`src/rtl/and_32bits_pkg.sv`:
```
// Shared ALU constants: default datapath width and the flag vector layout
// used by the pipelined result/flag path.
package and_32bits_pkg;

  localparam int ALU_WIDTH = 32;

  localparam int FLAG_ZERO = 0;
  localparam int FLAG_NEG  = 1;
  localparam int NUM_FLAGS = 2;

  typedef logic [NUM_FLAGS-1:0] alu_flags_t;

  // After reset the registered result is zero, so only the zero flag is set.
  localparam alu_flags_t FLAGS_RESET = alu_flags_t'(1 << FLAG_ZERO);

endpackage : and_32bits_pkg

```
`src/rtl/and_32bits_and_1_bit.sv`:
```
// Single-bit AND cell; the top module replicates it across the operand width.
module and_1_bit (
  input  logic a,
  input  logic b,
  output logic s
);

  assign s = a & b;

endmodule : and_1_bit

```
`src/rtl/and_32bits.sv`:
```
// Bitwise AND unit: combinational S for the same-cycle result mux, plus a
// registered result with a one-cycle valid pulse and zero/negative flags.
module and_32bits
  import and_32bits_pkg::*;
#(
  parameter int WIDTH = ALU_WIDTH
) (
  input  logic             clk,
  input  logic             rst,
  input  logic [WIDTH-1:0] A,
  input  logic [WIDTH-1:0] B,
  input  logic             in_valid,
  output logic [WIDTH-1:0] S,
  output logic [WIDTH-1:0] S_q,
  output logic             out_valid,
  output logic             zero_q,
  output logic             neg_q
);

  logic [WIDTH-1:0] s_comb;
  logic [WIDTH-1:0] s_q_reg;
  logic [WIDTH-1:0] s_q_next;
  alu_flags_t       flags_reg;
  alu_flags_t       flags_next;
  logic             out_valid_reg;

  generate
    for (genvar gi = 0; gi < WIDTH; gi++) begin : g_bit
      and_1_bit u_and_1_bit (
        .a (A[gi]),
        .b (B[gi]),
        .s (s_comb[gi])
      );
    end
  endgenerate

  // Without a capture the result and flags simply hold their last value.
  always_comb begin
    s_q_next   = s_q_reg;
    flags_next = flags_reg;
    if (in_valid) begin
      s_q_next              = s_comb;
      flags_next[FLAG_ZERO] = ~|s_comb;
      flags_next[FLAG_NEG]  = s_comb[WIDTH-1];
    end
  end

  always_ff @(posedge clk) begin
    if (rst) begin
      s_q_reg       <= '0;
      flags_reg     <= FLAGS_RESET;
      out_valid_reg <= 1'b0;
    end else begin
      s_q_reg       <= s_q_next;
      flags_reg     <= flags_next;
      out_valid_reg <= in_valid;
    end
  end

  assign S         = s_comb;
  assign S_q       = s_q_reg;
  assign out_valid = out_valid_reg;
  assign zero_q    = flags_reg[FLAG_ZERO];
  assign neg_q     = flags_reg[FLAG_NEG];

endmodule : and_32bits

```
`config.mk`:
```
export PLATFORM = ihp-sg13g2
export DESIGN_NAME = and_32bits
export DESIGN_NICKNAME = d
export VERILOG_FILES = /design/src/rtl/and_32bits_pkg.sv /design/src/rtl/and_32bits_and_1_bit.sv /design/src/rtl/and_32bits.sv
export SDC_FILE = /design/constraint.sdc
export NUM_CORES = 1
export LEC_CHECK = 0
export ABC_CLOCK_PERIOD_IN_PS = 1000
export BUFFER_PORTS_ARGS = -buffer_cell sg13g2_buf_2
export CAP_MARGIN = 5
export CORE_ASPECT_RATIO = 1.1
export CORE_MARGIN = 24
export CORE_UTILIZATION = 35
export CTS_BUF_LIST = sg13g2_buf_8
export DETAILED_ROUTE_END_ITERATION = 7
export PLACE_DENSITY_LB_ADDON = 0.08
export SLEW_MARGIN = 10
export SYNTH_ARGS = -nofsm -noshare
export SYNTH_HDL_FRONTEND = slang
export SYNTH_HIERARCHICAL = 1
export SYNTH_SLANG_ARGS = --single-unit
```
`constraint.sdc`:
```
create_clock -name clk -period 1 [get_ports clk]
set_clock_uncertainty 0.1 [all_clocks]
set_input_delay 0 -clock clk [delete_from_list [all_inputs] [get_ports clk]]
set_output_delay 0 -clock clk [all_outputs]
set_load 0.02 [all_outputs]
```
==> results of run 1 <==
cell families after synthesis:
logic type / after synthesis / share of synthesized area
AND/OR/NAND/NOR: 109 / 0.303
other: 1 / 0.00239
buffers and inverters: 13 / 0.0437
AO/OA/AOI/OAI: 34 / 0.102
flip-flops: 34 / 0.549
per-layer routing:
metal	up-vias	track usage	part of all wire
Metal1	1027	-	-
Metal2	754	0.169	0.56
Metal3	12	0.0995	0.43
Metal4	0	0	0.010
Metal5	-	0	0
final timing paths:
path	from	end	slack, ns	cells past startpoint
setup / recovery	rst	S_q[8]	0.03	4
hold / removal	A[7]	S_q[7]	0.004	4
setup reg to reg	S_q[8]	S_q[8]	0.11	3
hold reg to reg	S_q[28]	S_q[28]	0.19	2
worst max-delay path: cells and delay by family:
kind | cells | cell delay (ns)
AOI/OAI and AO/OA | 1 | 0.07
buffers and inverters | 3 | 0.85
power by group through the flow:
stage	clock (mW)	sequential [mW]	combinational, mW
finish	1.07	1.92	0.451
detailed placement	0	1.93	0.417
CTS	1.09	1.92	0.451
floorplan	0	1.96	0.178
global placement	0	1.93	0.414
global route	1.16	1.92	0.497
timing repair:
action	4_1_cts	5_1_grt
setup buffers	0	2
endpoints found under the hold margin	16	0
setup endpoints to repair	0	1
hold buffers	15	0
resized for setup	0	4
cells in the mapped netlist, drive strengths merged:
library cell,count
dfrbpq,34
nand4,1
nor3,2
buf,12
o21ai,1
nor4,6
a21oi,33
nand2,64
and2,33
tiehi,1
nand3,1
inv,1
or4,1
nor2,1
per-stage QoR:
step	worst slack, ns	cell area, um2	instances	util	hold WS [ns]
floorplan	0.165	3270	224	-	0.00785
global placement	0.101	4500	364	0.540	0.0920
detailed placement	0.0669	4500	364	0.540	0.0923
CTS	0.0101	4990	394	0.598	-0.00350
global route	0.00427	5030	395	0.603	0.0115
finish	0.0344	5030	395	0.603	0.00445
cell type report:
type / count / share of cell area
Multi-Input combinational cell: 143 / 0.250
Timing Repair Buffer: 168 / 0.319
Clock buffer: 9 / 0.0422
Inverter: 1 / 0.00216
Tie cell: 34 / 0.0491
Clock inverter: 6 / 0.00649
Sequential cell: 34 / 0.331
==> reports/summary.txt, run 1 <==
FLOORPLAN
--------------------------------------------------------------------------------------------------------
Placeable core region .....................................................................  0.00835 mm2
Die X .....................................................................................       137 um
Die Y-Extent ..............................................................................       146 um
Initial core utilization ..................................................................        0.363
Site Rows .................................................................................           25
Boundary pin count ........................................................................          134
Taps Inserted .............................................................................            0
Die Outline Area ..........................................................................   0.0199 mm2

POWER AND IR DROP
--------------------------------------------------------------------------------------------------------
Relative contribution of sequential cells to total power ..................................        0.558
Logic pwr share ...........................................................................        0.131
Net switching fraction of the power .......................................................        0.186
Sw Pwr ....................................................................................       637 uW
Power share of the clock group ............................................................        0.311
Peak ir drop on the vdd network ...........................................................      9.49 mV
Areal power density over the cells ........................................................   683 mW/mm2
LEAKAGE ...................................................................................       235 nW
Internal power contribution ...............................................................      2.80 mW
Power after layout ........................................................................      3.43 mW

FINAL LAYOUT
--------------------------------------------------------------------------------------------------------
Flip-flop count of the largest register after layout ......................................           32
Share of final-layout standard cells stronger than drive strength 1 .......................        0.390
Sequential cell area ......................................................................  0.00167 mm2
Number of nets in the final layout ........................................................          458
Commonest non-fill, non-tap cells in the layout ........................................... 137 x sg13g2_buf_2, 64 x sg13g2_nand2_1, 34 x sg13g2_dfrbpq_1, 34 x sg13g2_tiehi, 33 x sg13g2_a21oi_1
Filler Cell Count .........................................................................          493
Multi-input combinational cell area .......................................................  0.00126 mm2
Post-synthesis to final-layout area growth ................................................        65.9%
Most common cell after layout, fill and taps aside ........................................ sg13g2_buf_2
Antenna cells .............................................................................            0

YOSYS
--------------------------------------------------------------------------------------------------------
Area contributors post-synth .............................................................. sg13g2_dfrbpq_1 55%, sg13g2_nand2_1 15%, sg13g2_a21oi_1 9.9%
Number of cells produced by synthesis .....................................................          191
Count of different cell masters after synthesis ...........................................           19
Seq cells post-synth ......................................................................           34
Yosys warnings ............................................................................           35
Mean area per synthesized cell ............................................................     15.9 um2
Fraction of the yosys area taken by sequential cells ......................................        0.549
Cell taking the most area after synthesis ................................................. sg13g2_dfrbpq_1
Area of the mapped netlist ................................................................  0.00303 mm2
Share of the synthesized area in the top cell type ........................................        0.549

CLOCK NETWORK
--------------------------------------------------------------------------------------------------------
Htree depth ...............................................................................            3
Clock latency of the later-clocked register in the worst-skew pair ........................      0.17 ns
Clock buffers created by TritonCTS ........................................................            9
Worst-case clock buffer depth .............................................................            2
CTS tree ..................................................................................         done
TritonCTS sink count ......................................................................           34
Post-CTS clock slew at the launch and capture registers of the worst setup and hold paths .      0.03 ns
Clock Tree Root ........................................................................... sg13g2_buf_8

OUTCOME
--------------------------------------------------------------------------------------------------------
Status ....................................................................................    completed

STA
--------------------------------------------------------------------------------------------------------
Relative slew margins .....................................................................        0.935
Minimum period implied by the final worst setup slack .....................................     0.966 ns
Setup repair after global routing missed its margin .......................................        false
Slew of the pin with the lowest slew margin ...............................................     0.163 ns
Period utilization ........................................................................        0.966
Pins over their fanout limit ..............................................................            0
Hold violation count in the final report ..................................................            0
Pins Over Slew Limit ......................................................................            0
Setup Viol. Count Final ...................................................................            0
Peak Freq .................................................................................     1.04 GHz
Total negative slack for setup checks .....................................................         0 ns

DRT
--------------------------------------------------------------------------------------------------------
Routed Metal2 length ......................................................................      5.37 mm
Total length of routed wires ..............................................................      9.55 mm
Post-route DRC violation count ............................................................            0
Metal4 routed wirelength ..................................................................        97 um
Number of nets with antenna violations after detailed routing .............................            0
Metal3 wire length ........................................................................      4.08 mm
DR iter-0 viols ...........................................................................           58
Pre-Repair DR Iteration Count .............................................................            4
Detailed-route via count ..................................................................         1793
Detail-routed via count per cell ..........................................................         4.54
Mean routed wirelength per cell ...........................................................      24.2 um

CRITICAL PATH
--------------------------------------------------------------------------------------------------------
Delay of the slowest critical-path stage ..................................................      0.37 ns
Required time of the critical path ........................................................      0.95 ns
Data arrival time of the critical path ....................................................      0.92 ns
Most numerous cell on the critical path ................................................... sg13g2_dlygate4sd3_1
Critical-path cell list ................................................................... dlygate4sd3_1, buf_2, a21oi_1, dlygate4sd3_1
Worst-path fanout max .....................................................................            8
Critical path capture point type ..........................................................         flop
Worst Setup Path Type .....................................................................       in2reg
Kind of start point of the critical path ..................................................    input pin
Cell type of the slowest stage on the worst timing path ................................... sg13g2_dlygate4sd3_1

PLACE
--------------------------------------------------------------------------------------------------------
HPWL Detailed .............................................................................      8.15 mm
Final estimated routing congestion in global placement ....................................        0.579
Input/output buffers ......................................................................          133

GLOBAL ROUTING
--------------------------------------------------------------------------------------------------------
Pin count of the biggest net entering global routing ......................................            9
Aggregate global routing overflow .........................................................            0
Vias in the first global route ............................................................         1914
Number of antenna violations at the first check in global routing .........................            0
Global routing usage summed across all routing layers .....................................       0.0655
First-pass GRT wire length ................................................................      13.8 mm

FLOW RUN
--------------------------------------------------------------------------------------------------------
# Max-Cap Violations ......................................................................            0

WORST HOLD PATH
--------------------------------------------------------------------------------------------------------
Hold Crit Class ...........................................................................       in2reg

Note: power is estimated with default switching activity, not from simulation.
==> run 2, diff against run 1 <==
Settings changed: ABC_AREA set to 1.
==> run 2 against run 1 <==
Net effect: combinational power is 54% higher; critical path depth rose by 7; register-to-register slack better by 0.32 ns; clock power is essentially flat; sequential share of layout area is 6.3 points lower; synthesized cell count grew 25%; setup slack improved by 0.0052 ns; via count is 22% higher; final area grew 23%; utilization increased by 6.5 points; largest cell class is now buffers; highest routed layer unchanged.
==> reports/summary.txt, run 2 <==
CRITICAL PATH
--------------------------------------------------------------------------------------------------------
Required time of the critical path ........................................................      0.95 ns   about the same
Worst Setup Path Type .....................................................................       in2reg
Worst r2r path cells ......................................................................            2   -1
Cell type of the slowest stage on the worst timing path ................................... sg13g2_dlygate4sd3_1
Reg2Reg Launch Point ......................................................................      S_q[12]
Data arrival time of the critical path ....................................................      0.91 ns   about the same
Dominant delay contributor by cell family on the critical path ............................ buffers and inverters
Register-to-register setup slack ..........................................................      0.43 ns   +0.32 ns
Number of buffer and inverter instances along the worst setup path ........................            3   unchanged
Critical path capture point type ..........................................................         flop
Worst-path fanout max .....................................................................            3   -5
Delay of the slowest critical-path stage ..................................................      0.37 ns   about the same
Critical-path cell list ................................................................... dlygate4sd3_1, buf_2, nand2_2, inv_2, nor2_2, nand2_1, nor2_2, nand2_2, nor2_2, nand2_1, nand2_1
Kind of start point of the critical path ..................................................    input pin
Reg2reg end ...............................................................................      S_q[12]

DRT
--------------------------------------------------------------------------------------------------------
Detail-routed via count per cell ..........................................................         4.46   -1.8%
Total length of routed wires ..............................................................      11.4 mm   +19%
Pre-Repair DR Iteration Count .............................................................            4   unchanged
Mean routed wirelength per cell ...........................................................      23.2 um   -4.2%
Number of nets with antenna violations after detailed routing .............................            0   unchanged
Detailed-route via count ..................................................................         2188   +22%
DR iter-0 viols ...........................................................................          175   +200%
Post-route DRC violation count ............................................................            0   unchanged

PLACE
--------------------------------------------------------------------------------------------------------
Final estimated routing congestion in global placement ....................................        0.548   -5.3%
HPWL Detailed .............................................................................      8.51 mm   +4.5%
Count of placed standard cells including taps .............................................          412   +13%
Worst Setup Slack post-DPL ................................................................     0.206 ns   +0.139 ns
Input/output buffers ......................................................................          133   unchanged

CLOCK NETWORK
--------------------------------------------------------------------------------------------------------
Worst-case clock buffer depth .............................................................            2   unchanged
CTS tree ..................................................................................         done
Clock latency of the later-clocked register in the worst-skew pair ........................      0.17 ns   about the same
Clock Tree Root ........................................................................... sg13g2_buf_8
Clock buffers created by TritonCTS ........................................................            9   unchanged
Htree depth ...............................................................................            3   unchanged
TritonCTS sink count ......................................................................           34   unchanged
Post-CTS clock slew at the launch and capture registers of the worst setup and hold paths .      0.03 ns   about the same
Count of buffers added by post-CTS timing repair for setup ................................            0   unchanged

POWER AND IR DROP
--------------------------------------------------------------------------------------------------------
Relative contribution of sequential cells to total power ..................................        0.526   -0.032
Peak ir drop on the vdd network ...........................................................      5.80 mV   -39%
Power share of the clock group ............................................................        0.288   -0.023
Net switching fraction of the power .......................................................        0.205   +0.0190
Logic pwr share ...........................................................................        0.186   +0.055
Sw Pwr ....................................................................................       762 uW   +20%
Internal power contribution ...............................................................      2.96 mW   +5.9%
Power after layout ........................................................................      3.72 mW   +8.5%
Areal power density over the cells ........................................................   600 mW/mm2   -12%
LEAKAGE ...................................................................................       249 nW   +5.8%

WORST HOLD PATH
--------------------------------------------------------------------------------------------------------
Worst Hold Path Cells .....................................................................            5   +1
Hold Crit Class ...........................................................................       in2reg
HP Start ..................................................................................        A[28]
Endpoint of the worst hold-timing path ....................................................      S_q[28]

FLOORPLAN
--------------------------------------------------------------------------------------------------------
Die X .....................................................................................       143 um   +4.3%
Placeable core region .....................................................................  0.00929 mm2   +11%
Die Y-Extent ..............................................................................       152 um   +4.4%
Taps Inserted .............................................................................            0   unchanged
Site Rows .................................................................................           26   +4.0%
Die Outline Area ..........................................................................   0.0217 mm2   +8.9%
Initial core utilization ..................................................................        0.371   +0.00749
Boundary pin count ........................................................................          134   unchanged

YOSYS
--------------------------------------------------------------------------------------------------------
Most frequent cell after synthesis ........................................................ sg13g2_dfrbpq_1
Top_reg_cell synth ........................................................................ sg13g2_dfrbpq_1
Count of different cell masters after synthesis ...........................................           17   -2
Most frequent cells after synthesis ....................................................... 34 x sg13g2_dfrbpq_1, 33 x sg13g2_inv_2, 32 x sg13g2_a21oi_1, 32 x sg13g2_nand2_2, 32 x sg13g2_o21ai_1
Xor/xnor cell area share of the yosys netlist .............................................            0   unchanged
Seq cells post-synth ......................................................................           34   unchanged
Compound-gate portion of the synthesized area .............................................        0.169   +0.0668
Basic-gate share of the synthesized area counting and, or, nand and nor cells .............        0.179   -0.124
Area contributors post-synth .............................................................. sg13g2_dfrbpq_1 48%, sg13g2_nand2_2 10%, sg13g2_a21oi_1 8.4%
Share of the synthesized area in the top cell type ........................................        0.483   -0.0660
Yosys warnings ............................................................................           35   unchanged
Cell taking the most area after synthesis ................................................. sg13g2_dfrbpq_1
Multiplexer area fraction after synthesis .................................................            0   unchanged
Fraction of the yosys area taken by sequential cells ......................................        0.483   -0.0660
Number of cells produced by synthesis .....................................................          238   +25%
Main combinational cell family by area after synthesis .................................... simple AND/OR/NAND/NOR gates
Mean area per synthesized cell ............................................................     14.5 um2   -8.8%
Area of the mapped netlist ................................................................  0.00345 mm2   +14%

FINAL LAYOUT
--------------------------------------------------------------------------------------------------------
Final cell count without fillers ..........................................................          491   +24%
Core occupancy in the finished layout .....................................................        0.668   +0.0651
Most common cell after layout, fill and taps aside ........................................ sg13g2_buf_2
Post-synthesis to final-layout area growth ................................................        80.1%
Antenna cells .............................................................................            0   unchanged
Share of final-layout standard cells stronger than drive strength 1 .......................        0.473   +0.0826
Number of nets in the final layout ........................................................          554   +21%
Flip-flop count of the largest register after layout ......................................           32   unchanged
Commonest non-fill, non-tap cells in the layout ........................................... 140 x sg13g2_buf_2, 64 x sg13g2_dlygate4sd3_1, 37 x sg13g2_inv_1, 35 x sg13g2_nand2_2

STA
--------------------------------------------------------------------------------------------------------
Setup Viol. Count Final ...................................................................            0   unchanged
Pins Over Slew Limit ......................................................................            0   unchanged
Peak Freq .................................................................................     1.04 GHz   +0.54%
Relative slew margins .....................................................................        0.949   +0.0142
Minimum period implied by the final worst setup slack .....................................     0.960 ns   -0.00516 ns
Slew of the pin with the lowest slew margin ...............................................     0.127 ns   -0.0356 ns
Hold violation count in the final report ..................................................            0   unchanged
Worst hold-check slack ....................................................................    0.0474 ns   +0.0430 ns
Period utilization ........................................................................        0.960   -0.00516
Setup repair after global routing missed its margin .......................................         true
Post-route setup slack ....................................................................    0.0396 ns   +0.00516 ns
Pins over their fanout limit ..............................................................            0   unchanged

GLOBAL ROUTING
--------------------------------------------------------------------------------------------------------
First-pass GRT wire length ................................................................      16.3 mm   +18%
Vias in the first global route ............................................................         2280   +19%
Global routing usage summed across all routing layers .....................................       0.0712   +0.00570
Pin count of the biggest net entering global routing ......................................            9   unchanged
Aggregate global routing overflow .........................................................            0   unchanged
Number of antenna violations at the first check in global routing .........................            0   unchanged

FLOW RUN
--------------------------------------------------------------------------------------------------------
# Max-Cap Violations ......................................................................            0   unchanged

OUTCOME
--------------------------------------------------------------------------------------------------------
Status ....................................................................................    completed

-- run 2: cell count changes in the layout (fill, tap and decap cells not counted), sizes merged, moves of 6 or more --
| cell | delta |
|---|---|
| nor2 | +16 |
| and2 | -33 |
| nand2 | -22 |
| o21ai | +31 |
| inv | +64 |
| dlygate4sd3 | +49 |
| nor4 | -6 |
-- run 2: worst max-delay path by stage --
stage | slack (ns) | to | cells after the start | from
final | 0.04 | flags_reg[0] | 11 | B[18]
after global routing | -0.02 | flags_reg[0] | 11 | B[18]
after CTS | 0.008 | flags_reg[0] | 11 | B[15]
after detailed placement | 0.21 | S_q[11] | 5 | in_valid
after global placement | 0.21 | S_q[10] | 5 | in_valid
after floorplan | 0.37 | flags_reg[0] | 9 | B[18]
-- run 2: cells by family (layout without fill, tap and decap cells) --
family	Yosys count	in the layout
compound gates	64	64
other cells	1	34
flops	34	34
buf+inv	76	296
simple gates	63	63
-- run 2: final cells by class --
| type | instances | area (um2) |
|---|---|---|
| Sequential cell | 34 | 1670 |
| Tie cell | 34 | 247 |
| Clock inverter | 6 | 32.7 |
| Fill cell | 474 | 3090 |
| Multi-Input combinational cell | 127 | 1230 |
| Timing Repair Buffer | 216 | 2400 |
| Clock buffer | 9 | 212 |
| Inverter | 65 | 419 |
-- run 2: power by group through the flow --
stage          logic [mW]  registers (mW)  clock network [mW]
6_report            0.693            1.96                1.07
5_1_grt             0.755            1.96                1.16
3_5_place_dp        0.528            1.97                   0
3_3_place_gp        0.523            1.97                   0
4_1_cts             0.681            1.96                1.10
2_1_floorplan       0.234            2.01                   0
-- run 2: stage by stage --
stage	instance area, um2	TNS [ns]
floorplan	3690	0
CTS	6170	0
detailed placement	4880	0
global placement	4880	0
global route	6210	-0.0184
finish	6210	0
-- run 2: worst reg2reg max path, stage by stage (launching register included) --
cell and delay (ns):
sg13g2_dfrbpq_1 0.20, sg13g2_o21ai_1 0.07, sg13g2_a21oi_1 0.07
-- run 2: metal layers --
layer	global-route usage	vias up	wire, um
Metal3	0.101	36	4500
Metal5	0	-	0
Metal1	-	1215	-
Metal2	0.191	937	6550
Metal4	0.00166	0	322
-- run 2: repair_timing --
| item | 4_1_cts | 5_1_grt |
|---|---|---|
| endpoints found under the hold margin | 34 | 0 |
| resized for setup | 0 | 12 |
| setup endpoints to repair | 0 | 15 |
| hold buffers | 64 | 0 |
==> run 3, diff against run 2 <==
Settings changed: CELL_PAD_IN_SITES_DETAIL_PLACEMENT set to 1, CELL_PAD_IN_SITES_GLOBAL_PLACEMENT set to 2, CORE_UTILIZATION 35 to 25.
==> run 3 against run 2 <==
Net effect: the flow now finishes with violations (hold timing); largest power group unchanged; combinational power shrank 2%; register-to-register slack about the same; critical endpoint unchanged; clock-buffer cell count unchanged; fmax grew 1.1%; wire length rose by 3.4%; sequential share of layout area is 0.29 points higher; critical path depth is 2 lower; die area grew 26%; utilization is 20 points lower; flip-flop and latch count is the same; global-route usage is 1.2 points lower; sequential power is essentially flat.
==> reports/summary.txt, run 3 (same netlist as run 2, synthesis figures left out) <==
CRITICAL PATH
--------------------------------------------------------------------------------------------------------
Number of buffer and inverter instances along the worst setup path ........................            4   +1
Reg2reg end ............................................................................... flags_reg[0]
Register-to-register setup slack ..........................................................      0.42 ns   about the same
Most numerous cell on the critical path ................................................... sg13g2_nand2_1
Source of the critical timing path ........................................................        B[10]
Delay of the slowest critical-path stage ..................................................      0.37 ns   about the same
Reg2Reg Launch Point ...................................................................... flags_reg[0]
Critical path capture point type ..........................................................         flop
Cell type of the slowest stage on the worst timing path ................................... sg13g2_dlygate4sd3_1
Worst Setup Path Type .....................................................................       in2reg
Required time of the critical path ........................................................      0.95 ns   about the same
Worst r2r path cells ......................................................................            2   unchanged
Number of logic stages on the critical path including buffering ...........................            9   -2
Dominant delay contributor by cell family on the critical path ............................ buffers and inverters
Data arrival time of the critical path ....................................................      0.90 ns   about the same
Capturing instance or port of the critical path ........................................... flags_reg[0]
Kind of start point of the critical path ..................................................    input pin
Critical-path cell list ................................................................... dlygate4sd3_1, buf_2, nand2_2, inv_2, inv_1, nand4_1, nor2_2, nand2_1, nand2_1
Worst-path fanout max .....................................................................            2   -1

FLOORPLAN
--------------------------------------------------------------------------------------------------------
Die Outline Area ..........................................................................   0.0274 mm2   +26%
Site Rows .................................................................................           31   +19%
Boundary pin count ........................................................................          134   unchanged
Die Y-Extent ..............................................................................       171 um   +13%
Die X .....................................................................................       160 um   +12%
Placeable core region .....................................................................   0.0131 mm2   +41%
Initial core utilization ..................................................................        0.263   -0.108
Taps Inserted .............................................................................            0   unchanged

DRT
--------------------------------------------------------------------------------------------------------
Detail-routed via count per cell ..........................................................         4.34   -2.7%
Total length of routed wires ..............................................................      11.8 mm   +3.4%
Mean routed wirelength per cell ...........................................................      24.0 um   +3.8%
Number of nets with antenna violations after detailed routing .............................            0   unchanged
Detailed-route via count ..................................................................         2120   -3.1%
Post-route DRC violation count ............................................................            0   unchanged
Pre-Repair DR Iteration Count .............................................................            4   unchanged
DR iter-0 viols ...........................................................................           66   -62%

OUTCOME
--------------------------------------------------------------------------------------------------------
Status .................................................................................... complete, but fails checks
Failing checks ............................................................................  hold timing

PLACE
--------------------------------------------------------------------------------------------------------
Worst Setup Slack post-DPL ................................................................    0.0519 ns   -0.154 ns
Placed Instance Area ......................................................................  0.00494 mm2   +1.2%
Input/output buffers ......................................................................          133   unchanged
HPWL Detailed .............................................................................      9.37 mm   +10%
Final estimated routing congestion in global placement ....................................        0.542   -1.1%
Count of placed standard cells including taps .............................................          417   +1.2%

CLOCK NETWORK
--------------------------------------------------------------------------------------------------------
Clock Tree Root ........................................................................... sg13g2_buf_8
TritonCTS sink count ......................................................................           34   unchanged
Worst-case clock buffer depth .............................................................            2   unchanged
Clock latency of the later-clocked register in the worst-skew pair ........................      0.17 ns   about the same
CTS tree ..................................................................................         done
Count of buffers added by post-CTS timing repair for setup ................................            0   unchanged
Post-CTS clock slew at the launch and capture registers of the worst setup and hold paths .      0.03 ns   about the same
Htree depth ...............................................................................            3   unchanged
Clock buffers created by TritonCTS ........................................................            9   unchanged

POWER AND IR DROP
--------------------------------------------------------------------------------------------------------
Peak ir drop on the vdd network ...........................................................      10.7 mV   +84%
Net switching fraction of the power .......................................................        0.207   +0.00216
LEAKAGE ...................................................................................       440 nW   +77%
Areal power density over the cells ........................................................   607 mW/mm2   +1.1%
Logic pwr share ...........................................................................        0.183   -0.003
Relative contribution of sequential cells to total power ..................................        0.526   about the same
Power after layout ........................................................................      3.72 mW   about the same
Internal power contribution ...............................................................      2.95 mW   -0.28%
Power share of the clock group ............................................................        0.291   +0.003
Sw Pwr ....................................................................................       770 uW   +1.0%

STA
--------------------------------------------------------------------------------------------------------
Pins Over Slew Limit ......................................................................            0   unchanged
Post-route setup slack ....................................................................    0.0502 ns   +0.0106 ns
Total negative slack for setup checks .....................................................         0 ns   unchanged
Setup Viol. Count Final ...................................................................            0   unchanged
Relative slew margins .....................................................................        0.934   -0.0149
Period utilization ........................................................................        0.950   -0.0106
Peak Freq .................................................................................     1.05 GHz   +1.1%
Hold violation count in the final report ..................................................            2   +2
Worst hold-check slack ....................................................................   -0.0157 ns   -0.0631 ns
Minimum period implied by the final worst setup slack .....................................     0.950 ns   -0.0106 ns
Setup repair after global routing missed its margin .......................................         true
Pins over their fanout limit ..............................................................            0   unchanged
Slew of the pin with the lowest slew margin ...............................................     0.165 ns   +0.0373 ns

GLOBAL ROUTING
--------------------------------------------------------------------------------------------------------
Number of antenna violations at the first check in global routing .........................            0   unchanged
Pin count of the biggest net entering global routing ......................................            9   unchanged
First-pass GRT wire length ................................................................      17.7 mm   +8.8%
Aggregate global routing overflow .........................................................            0   unchanged
Global routing usage summed across all routing layers .....................................       0.0597   -0.0115
Vias in the first global route ............................................................         2411   +5.7%

WORST HOLD PATH
--------------------------------------------------------------------------------------------------------
HP Start ..................................................................................        B[24]
Worst Hold Path Cells .....................................................................            5   unchanged
Hold Crit Class ...........................................................................       in2reg

FINAL LAYOUT
--------------------------------------------------------------------------------------------------------
Commonest non-fill, non-tap cells in the layout ........................................... 141 x sg13g2_buf_2, 57 x sg13g2_dlygate4sd3_1, 37 x sg13g2_inv_1, 35 x sg13g2_nand2_2
Multi-input combinational cell area .......................................................  0.00122 mm2   -0.59%
Antenna cells .............................................................................            0   unchanged
Sequential cell area ......................................................................  0.00167 mm2   unchanged
Post-route design area ....................................................................  0.00614 mm2   -1.1%
Most common cell after layout, fill and taps aside ........................................ sg13g2_buf_2
Post-synthesis to final-layout area growth ................................................        78.1%
Filler Cell Count .........................................................................          955   +100%
Core occupancy in the finished layout .....................................................        0.468   -0.199
Number of nets in the final layout ........................................................          552   -0.36%
Final cell count without fillers ..........................................................          489   -0.41%
Flip-flop count of the largest register after layout ......................................           32   unchanged
Share of final-layout standard cells stronger than drive strength 1 .......................        0.474   +0.00193

FLOW RUN
--------------------------------------------------------------------------------------------------------
# Max-Cap Violations ......................................................................            0   unchanged

run 3: cell types whose count changed in the layout (fill, tap and decap cells not counted), sizes merged:
cell	previous run	this run
buf	161	166
dlygate4sd3	64	57
run 3: worst min path at each step:
stage                      endpoint
after detailed placement  out_valid
after CTS                   S_q[11]
after global placement    out_valid
after floorplan           out_valid
final                       S_q[24]
after global routing        S_q[24]
run 3: power groups by stage:
| stage | clock (mW) | combinational [mW] | sequential, mW |
|---|---|---|---|
| finish | 1.08 | 0.682 | 1.96 |
| global route | 1.18 | 0.755 | 1.96 |
| CTS | 1.12 | 0.683 | 1.96 |
| detailed placement | 0 | 0.548 | 1.97 |
| global placement | 0 | 0.540 | 1.97 |
| floorplan | 0 | 0.234 | 2.01 |
run 3: metal layers:
layer,track usage,wire length (um)
Metal5,0,0
Metal3,0.0849,4610
Metal4,0,65
Metal2,0.164,7090
run 3: what timing repair did:
item | in CTS | in global routing
hold endpoints to repair | 33 | 0
setup endpoints to repair | 0 | 15
hold buffers | 57 | 0
gates resized for setup | 0 | 9
run 3: cell type report:
cell class,instances,share of cell area
repair buffers,214,0.382
flip-flops and latches,34,0.271
multi-input cells,127,0.199
inverters,65,0.0683
tie cells,34,0.0402
clock buffers,9,0.0346
clock inverters,6,0.00532
run 3: worst min-delay path, delay by kind of cell:
kind | cells | cell delay [ns]
buffers and inverters | 3 | 0.13
AO/OA/AOI/OAI | 1 | 0.05
AND/OR/NAND/NOR | 1 | 0.04
